==> config.mk <==
export PLATFORM = asap7
export DESIGN_NAME = phase_seq_ctrl
export DESIGN_NICKNAME = d
export VERILOG_FILES = /design/src/rtl/phase_seq_ctrl.sv
export SDC_FILE = /design/constraint.sdc
export NUM_CORES = 1
export LEC_CHECK = 0
export BUFFER_PORTS_ARGS = -buffer_cell BUFx3_ASAP7_75t_R
export CAP_MARGIN = 20
export CORE_UTILIZATION = 30
export CORNER = TC
export DETAILED_ROUTE_END_ITERATION = 8
export GPL_TIMING_DRIVEN = 0
export PLACE_DENSITY_LB_ADDON = 0.12
export REMOVE_ABC_BUFFERS = 1
export SETUP_SLACK_MARGIN = 20.0
export SLEW_MARGIN = 20
export SYNTH_ARGS = -nofsm -noshare
export SYNTH_HDL_FRONTEND = slang
export SYNTH_SLANG_ARGS = --single-unit
==> constraint.sdc <==
# times in ps, capacitances in fF
create_clock -name CLK -period 330 [get_ports CLK]
set_input_delay 33 -clock CLK [delete_from_list [all_inputs] [get_ports CLK]]
set_output_delay 33 -clock CLK [all_outputs]
set_load 1 [all_outputs]
==> src/rtl/phase_seq_ctrl.sv <==
// Dwell sequencer for the 8-phase Johnson-counter phase generator: strobes the
// counter EN so each phase lasts its programmed dwell + 1 cycles.
module phase_seq_ctrl #(
  parameter int NPH = 8,
  parameter int DW  = 4,
  parameter int LW  = 8
) (
  input  logic                CLK,
  input  logic                RST,
  input  logic                start,
  input  logic                stop,
  input  logic                abort,
  input  logic                mode,
  input  logic [NPH*DW-1:0]   dwell,
  output logic                cnt_en,
  output logic [NPH-1:0]      phase,
  output logic                busy,
  output logic                done,
  output logic                aborted,
  output logic [LW-1:0]       loops,
  output logic [1:0]          dbg_state
);

  typedef enum logic [1:0] {
    S_IDLE = 2'd0,
    S_RUN  = 2'd1,
    S_DONE = 2'd2
  } state_t;

  localparam logic [NPH-1:0] PH0 = NPH'(1);

  state_t              r_state;
  logic [NPH-1:0]      r_phase;
  logic [DW-1:0]       r_dcnt;
  logic [NPH*DW-1:0]   r_shadow_dwell;
  logic                r_shadow_mode;
  logic                r_stop_pend;
  logic                r_aborted;
  logic [LW-1:0]       r_loops;

  state_t              w_state_nx;
  logic [NPH-1:0]      w_phase_nx;
  logic [DW-1:0]       w_dcnt_nx;
  logic [NPH*DW-1:0]   w_shadow_dwell_nx;
  logic                w_shadow_mode_nx;
  logic                w_stop_pend_nx;
  logic                w_aborted_nx;
  logic [LW-1:0]       w_loops_nx;
  logic                w_cnt_en;
  logic [DW-1:0]       w_next_dwell;

  // Shadow dwell of the phase we are about to advance into.
  always_comb begin
    w_next_dwell = r_shadow_dwell[DW-1:0];
    for (int p = 0; p < NPH - 1; p++) begin
      if (r_phase[p]) w_next_dwell = r_shadow_dwell[(p+1)*DW +: DW];
    end
  end

  always_comb begin
    w_state_nx        = r_state;
    w_phase_nx        = r_phase;
    w_dcnt_nx         = r_dcnt;
    w_shadow_dwell_nx = r_shadow_dwell;
    w_shadow_mode_nx  = r_shadow_mode;
    w_stop_pend_nx    = r_stop_pend;
    w_aborted_nx      = r_aborted;
    w_loops_nx        = r_loops;
    w_cnt_en          = 1'b0;
    case (r_state)
      S_IDLE: begin
        if (start) begin
          w_state_nx        = S_RUN;
          w_shadow_dwell_nx = dwell;
          w_shadow_mode_nx  = mode;
          w_phase_nx        = PH0;
          w_dcnt_nx         = dwell[DW-1:0];
          w_loops_nx        = '0;
          w_aborted_nx      = 1'b0;
          w_stop_pend_nx    = 1'b0;
        end
      end
      S_RUN: begin
        if (abort) begin
          // Abort beats stop and suppresses the advance strobe and loop count.
          w_state_nx   = S_DONE;
          w_phase_nx   = '0;
          w_dcnt_nx    = '0;
          w_aborted_nx = 1'b1;
        end else begin
          if (stop) w_stop_pend_nx = 1'b1;
          if (r_dcnt == '0) begin
            w_cnt_en = 1'b1;
            if (r_phase[NPH-1]) begin
              w_loops_nx = r_loops + LW'(1);
              // A stop arriving in the sweep's final cycle still ends this sweep.
              if (r_shadow_mode && !(r_stop_pend || stop)) begin
                w_phase_nx = PH0;
                w_dcnt_nx  = r_shadow_dwell[DW-1:0];
              end else begin
                w_state_nx = S_DONE;
                w_phase_nx = '0;
                w_dcnt_nx  = '0;
              end
            end else begin
              w_phase_nx = {r_phase[NPH-2:0], r_phase[NPH-1]};
              w_dcnt_nx  = w_next_dwell;
            end
          end else begin
            w_dcnt_nx = r_dcnt - DW'(1);
          end
        end
      end
      S_DONE: begin
        w_state_nx = S_IDLE;
      end
      default: begin
        w_state_nx = S_IDLE;
      end
    endcase
  end

  always_ff @(posedge CLK or negedge RST) begin
    if (!RST) begin
      r_state        <= S_IDLE;
      r_phase        <= '0;
      r_dcnt         <= '0;
      r_shadow_dwell <= '0;
      r_shadow_mode  <= 1'b0;
      r_stop_pend    <= 1'b0;
      r_aborted      <= 1'b0;
      r_loops        <= '0;
    end else begin
      r_state        <= w_state_nx;
      r_phase        <= w_phase_nx;
      r_dcnt         <= w_dcnt_nx;
      r_shadow_dwell <= w_shadow_dwell_nx;
      r_shadow_mode  <= w_shadow_mode_nx;
      r_stop_pend    <= w_stop_pend_nx;
      r_aborted      <= w_aborted_nx;
      r_loops        <= w_loops_nx;
    end
  end

  assign cnt_en    = w_cnt_en;
  assign phase     = r_phase;
  assign busy      = (r_state == S_RUN);
  assign done      = (r_state == S_DONE);
  assign aborted   = r_aborted;
  assign loops     = r_loops;
  assign dbg_state = r_state;

endmodule

After elaboration in Yosys (flattened, before gate mapping)
Cells that the tools add are included.
W data, S select, Z words.
{"block": "totals", "register_bits": 57, "latchBits": 0, "ramBits": 0, "rom_bits": 0, "in_bits": 38, "output_inout_bits": 22, "wordCells": 73, "memories": 0}
{"block": "op_classes", "addsub": 2, "n_mul": 0, "div_mod_pow": 0, "magnitude_cmp": 0, "eq_ne": 11, "shifts": 0, "muxes": 39, "bitwise": 0, "reduce_logical": 13}
{"operator": "$mux W8", "n": 8}
{"operator": "$mux W4", "n": 12}
{"operator": "$pmux W8 S2", "n": 2}
{"operator": "$mux W2", "n": 5}
{"operator": "$add A8 B1 Y8 const B", "n": 1}
{"operator": "$mux W1", "n": 8}
{"operator": "$ne A2 B2 Y1 const B", "n": 4}
{"operator": "$pmux W4 S2", "n": 1}
{"operator": "$reduce_and A4 Y1", "n": 2}
{"operator": "$ne A3 B2 Y1 const B", "n": 2}
{"operator": "$reduce_and A3 Y1", "n": 2}
{"operator": "$reduce_and A5 Y1", "n": 1}
{"operator": "$logic_not A4 Y1", "n": 1}
{"operator": "$ne A2 B1 Y1 const B", "n": 2}
{"operator": "$pmux W1 S2", "n": 2}
{"operator": "$pmux W2 S2", "n": 1}
{"operator": "$reduce_and A2 Y1", "n": 2}
{"operator": "$sub A4 B1 Y4 const B", "n": 1}
{"operator": "$ne A3 B3 Y1 const B", "n": 1}
{"operator": "$eq A2 B1 Y1 const B", "n": 1}
{"operator": "$eq A2 B2 Y1 const B", "n": 1}
{"operator": "$logic_not A2 Y1", "n": 1}
{"operator": "$reduce_bool A2 Y1", "n": 1}
{"operator": "$logic_and A1 B1 Y1", "n": 1}
{"operator": "other kinds (2)", "n": 2}

Longest topological paths before layout
{"block": "logic_depth", "word_depth": 11, "ltp_mapped": 8, "ltp_nobuf": 6}

Worst setup path before layout
OpenSTA, ideal clock, no wires.
{"block": "synth_path", "kind": "register -> register", "startpoint": "register r_state[0] (netlist: dbg_state[0])", "endpoint": "register r_phase[0] (netlist: phase[0])", "setup_time_ps": 26.0, "arrival_ps": 248.7, "t_required_ps": 304.0, "path_slack_ps": 55.3, "stages_incl_launch_ff": 8, "path_buffers": 2, "synth_period_minus_slack_ps": 274.7, "cell_sequence": "DFFASRHQNx1 -> INVx2 -> OA21x2 -> BUFx3 -> OA21x2 -> BUFx2 -> OA211x2 -> AOI21x1"}
{"block": "synth_between", "elab_chain_cells": 3, "elab_cells_between_ends": 7, "classes_between": "3 x eq/ne; 1 x mux; 3 x reduce/logical"}
{"element": "from (decl)", "line": "32", "rtl": "state_t r_state;"}
{"element": "from (signal assigned)", "line": "134", "rtl": "r_state <= w_state_nx;"}
{"element": "$eq A2 B1 Y1 or $logic_not A2 Y1 (tied branches)", "line": "70", "rtl": "case (r_state)"}
{"element": "$ne A3 B2 Y1 (no line) (tied with other cells)"}
{"element": "$reduce_and A3 Y1 (no line)"}
{"element": "to (signal assigned)", "line": "135", "rtl": "r_phase <= w_phase_nx;"}
{"element": "to (decl)", "line": "33", "rtl": "logic [NPH-1:0] r_phase;"}
Several ways; a longest one is shown, not always the timed one.
A chain may end at the register's enable or synchronous reset.

Worst setup path in the final report
{"block": "layout_path", "startpoint": "register r_state[1] (netlist: dbg_state[1])", "endpoint": "register r_loops[6] (netlist: loops[6])"}
{"block": "layout_between", "elab_chain_cells": 3, "elab_cells_between_ends": 9, "classes_between": "5 x eq/ne; 1 x mux; 3 x reduce/logical"}
{"element": "$eq A2 B1 Y1 or $logic_not A2 Y1 (tied branches)", "line": "70"}
{"element": "$ne A2 B1 Y1 (no line) (tied with other cells)"}
{"element": "$reduce_and A5 Y1 (no line)"}
{"element": "to (signal assigned)", "line": "141", "rtl": "r_loops <= w_loops_nx;"}
{"element": "to (decl)", "line": "39", "rtl": "logic [LW-1:0] r_loops;"}
Several ways; a longest one is shown, not always the timed one.

==> metrics.yaml <==
gp_congestion: 0.5218
crit_buf_inv: 1
fmax_ghz: 3.376
grt_max_degree: 58
final_antenna_net_count: 0
synthTopCellsByCount: "DFFASRHQNx1 (57), AO21x1 (51), NOR2x1 (34)"
path_cells: "INVx4, OR3x1, OR3x1, AND2x4, AO21x1, OA21x2"
cts.sinks: 57
min_path_type: "in -> reg"
syn-cell-area_um2: 44.03
clk_root_buffer_cell: "BUFx4"
syn2layout_area_growth_pct: 32.35
drc: 0
crit_type: "reg -> reg"
worstSkewPairLatency_ps: 62
crit_required_ps: 386
die_w_um: 14.11
skew_ps: 3.732
switching_share: 0.3617
start_kind: "flip-flop"
min_period_ps: 296.2
slowest_stage: "DFFASRHQNx1"
grt_first_pass_wirelength_mm: 1.545
finalInstanceArea_um2: 58.28
power.switching_mw: 0.3493
ctsLongestPathBuffers: 2
maxCapViolCount: 0
via_count: 3374
num_rows: 44
hpwl_um: 700.4
ys_ff_latch: 57
synth_area_leaders: "DFFASRHQNx1 (49%), AO21x1 (10%), NOR2x1 (6.8%), OA21x2 (4.9%), OA211x2 (3.7%)"
finalMaxSlewViolations: 0
yosys_warnings: 1
seqCellArea_um2: 21.61
synthArstFlopShare: 1.000
ir_drop_uv: 2851
regToRegStartpoint: "dbg_state[1]$_DFFE_PN0P_"
status: "finished, final reports clean"
path_common_cell: "OR3x1"
io-pin-count: 60
drt-initial-drc-count: 60
end_kind: "flip-flop"
drt_first_pass_iters: 4
relSlewSlack: 0.3994
p_comb_frac: 0.436
grt_pass1_vias: 3205
finalSetupViolations: 0
hp-start: "dwell[5]"
cts_buffers: 9
synth_most_common_cell: "DFFASRHQNx1"
p_clk_frac: 0.184
cts_tree: "done"
final_nets: 494
hold_slack_ps: 5.070
seq_area_frac_synth: 0.4907
drive_gt1_frac: 0.3796
start_util: 0.3078
tightest_slew_ps: 192.2
io_buffers: 59
fillCellCount: 777
synth_top_area_cell: "DFFASRHQNx1"
worstPathMaxFanout: 8
antenna_cells: 0
slowest_delay_ps: 75
synth_area_per_cell_um2: 0.1448
placed_area_um2: 53.46
p_leak_nw: 43.06
final-hold-violation-count: 0
core_area_um2: 143.1
crit_path_start: "dbg_state[1]$_DFFE_PN0P_"
grt_util_all_layers: 0.06265
p_per_area_nw_per_um2: 16570
synth_top_area_share: 0.4907
chipHeight_um: 14.11
routed_wirelength_um: 963
vias_per_cell: 6.146
grt-ovfl-total: 0
htree_levels: 3
path_clk_slew_ps: 22
fin_crit_sh: 0.8975
synth.distinct_cells: 29
p_seq_frac: 0.380
rsz0062_at_grt: "false"
synth_flop_cell: "DFFASRHQNx1"
die_area_um2: 199.2
synthCells: 304
internal_power_mw: 0.6163
wl_per_cell_um: 1.754
crit_arrival_ps: 352
multi_input_comb_area_um2: 19.57
critPathTopFamily: "simple AND/OR/NAND/NOR gates"
-- logic make-up (layout without fill, tap and decap cells) --
family                 Yosys count  count (layout)  share of synthesized area
other                            1              57                  0.0009934
DFF                             57              57                     0.4907
and+or+nand+nor                 83              83                     0.1685
AOI/OAI and AO/OA              116             116                     0.2755
buffers and inverters           47             148                    0.06424
-- per-layer routing --
layer  global-route usage  up-vias  routed length, um
M1                      -     1292                  -
M2                 0.1422     1910                412
M3                 0.1153      130                442
M4                0.02327       42                 66
M5                0.02851        0                 41
M6                      0        0                  0
M7                      0        -                  0
-- cell type report --
type / instances / share of cell area
Timing Repair Buffer: 103 / 0.1506
Tap cell: 88 / 0.04403
Multi-Input combinational cell: 199 / 0.3358
Inverter: 29 / 0.02327
Tie cell: 57 / 0.04278
Clock inverter: 3 / 0.004003
Sequential cell: 57 / 0.3708
Clock buffer: 13 / 0.02877
-- worst reg2reg max path, delay by kind of cell (launching register included) --
kind / cells / stage delay [ps]
simple gates: 3 / 153
compound gates: 2 / 48
buf+inv: 1 / 14
flops: 1 / 75
-- metrics by stage --
| step | worst slack (ps) | utilization | setup TNS, ps | power [mW] | cells |
|---|---|---|---|---|---|
| final | 33.81 | 0.4074 | 0 | 0.9656 | 549 |
| after global routing | 25.50 | 0.4074 | 0 | 1.007 | 549 |
| after CTS | 20.19 | 0.4040 | 0 | 0.9655 | 543 |
| after detailed placement | 17.32 | 0.3737 | 0 | 0.7801 | 494 |
| after global placement | -84.11 | 0.3686 | -1888 | 0.7689 | 489 |
| after floorplan | -36.68 | - | -519.0 | 0.6838 | 342 |
-- path summary, 6_finish.rpt --
check | to | slack [ps] | depth (start not counted)
min in group asynchronous | loops[3]$_DFFE_PN0P_ | 9 | 2
min | r_shadow_dwell[5]$_DFFE_PN0P_ | 5 | 3
max reg2reg | loops[6]$_DFFE_PN0P_ | 34 | 6
max in group asynchronous | r_shadow_dwell[20]$_DFFE_PN0P_ | 269 | 2
max | loops[6]$_DFFE_PN0P_ | 34 | 6
min reg2reg | loops[5]$_DFFE_PN0P_ | 60 | 1
-- power groups by stage --
stage          clock, mW  combinational (mW)  sequential (mW)
6_report           0.178               0.421            0.367
5_1_grt            0.189               0.444            0.374
4_1_cts            0.182               0.414            0.370
3_5_place_dp           0               0.406            0.374
3_3_place_gp           0               0.394            0.375
2_1_floorplan          0               0.323            0.361
-- state kept, by name, summed over array words and instances, names as in the netlist --
signal          cells
aborted             1
dbg_state           2
loops               8
phase               8
r_dcnt              4
r_shadow_dwell     32
r_shadow_mode       1
r_stop_pend         1
-- placed cells by master (no fill, tap or decap), drive strengths merged, types with 3 or more instances in the layout --
cell,synthesis,layout
TIEHI,1,57
OA21,21,21
BUF,18,116
NAND2,15,15
INV,29,32
AOI21,5,5
AND2,11,11
OR3,9,9
AND3,4,4
AO221,4,4
OR4,3,3
OR2,3,3
AND4,4,4
AO32,3,3
NOR2,34,34
AO21,51,51
OA211,14,14
OAI21,13,13
DFFASRHQN,57,57
-- what timing repair did --
item,4_1_cts,5_1_grt
setup buffers,0,3
endpoints found under the setup margin,3,5
gates resized for setup,1,0
endpoints found under the hold margin,36,3
hold buffers,33,3
No activity file was read; power rests on OpenSTA's default activity.
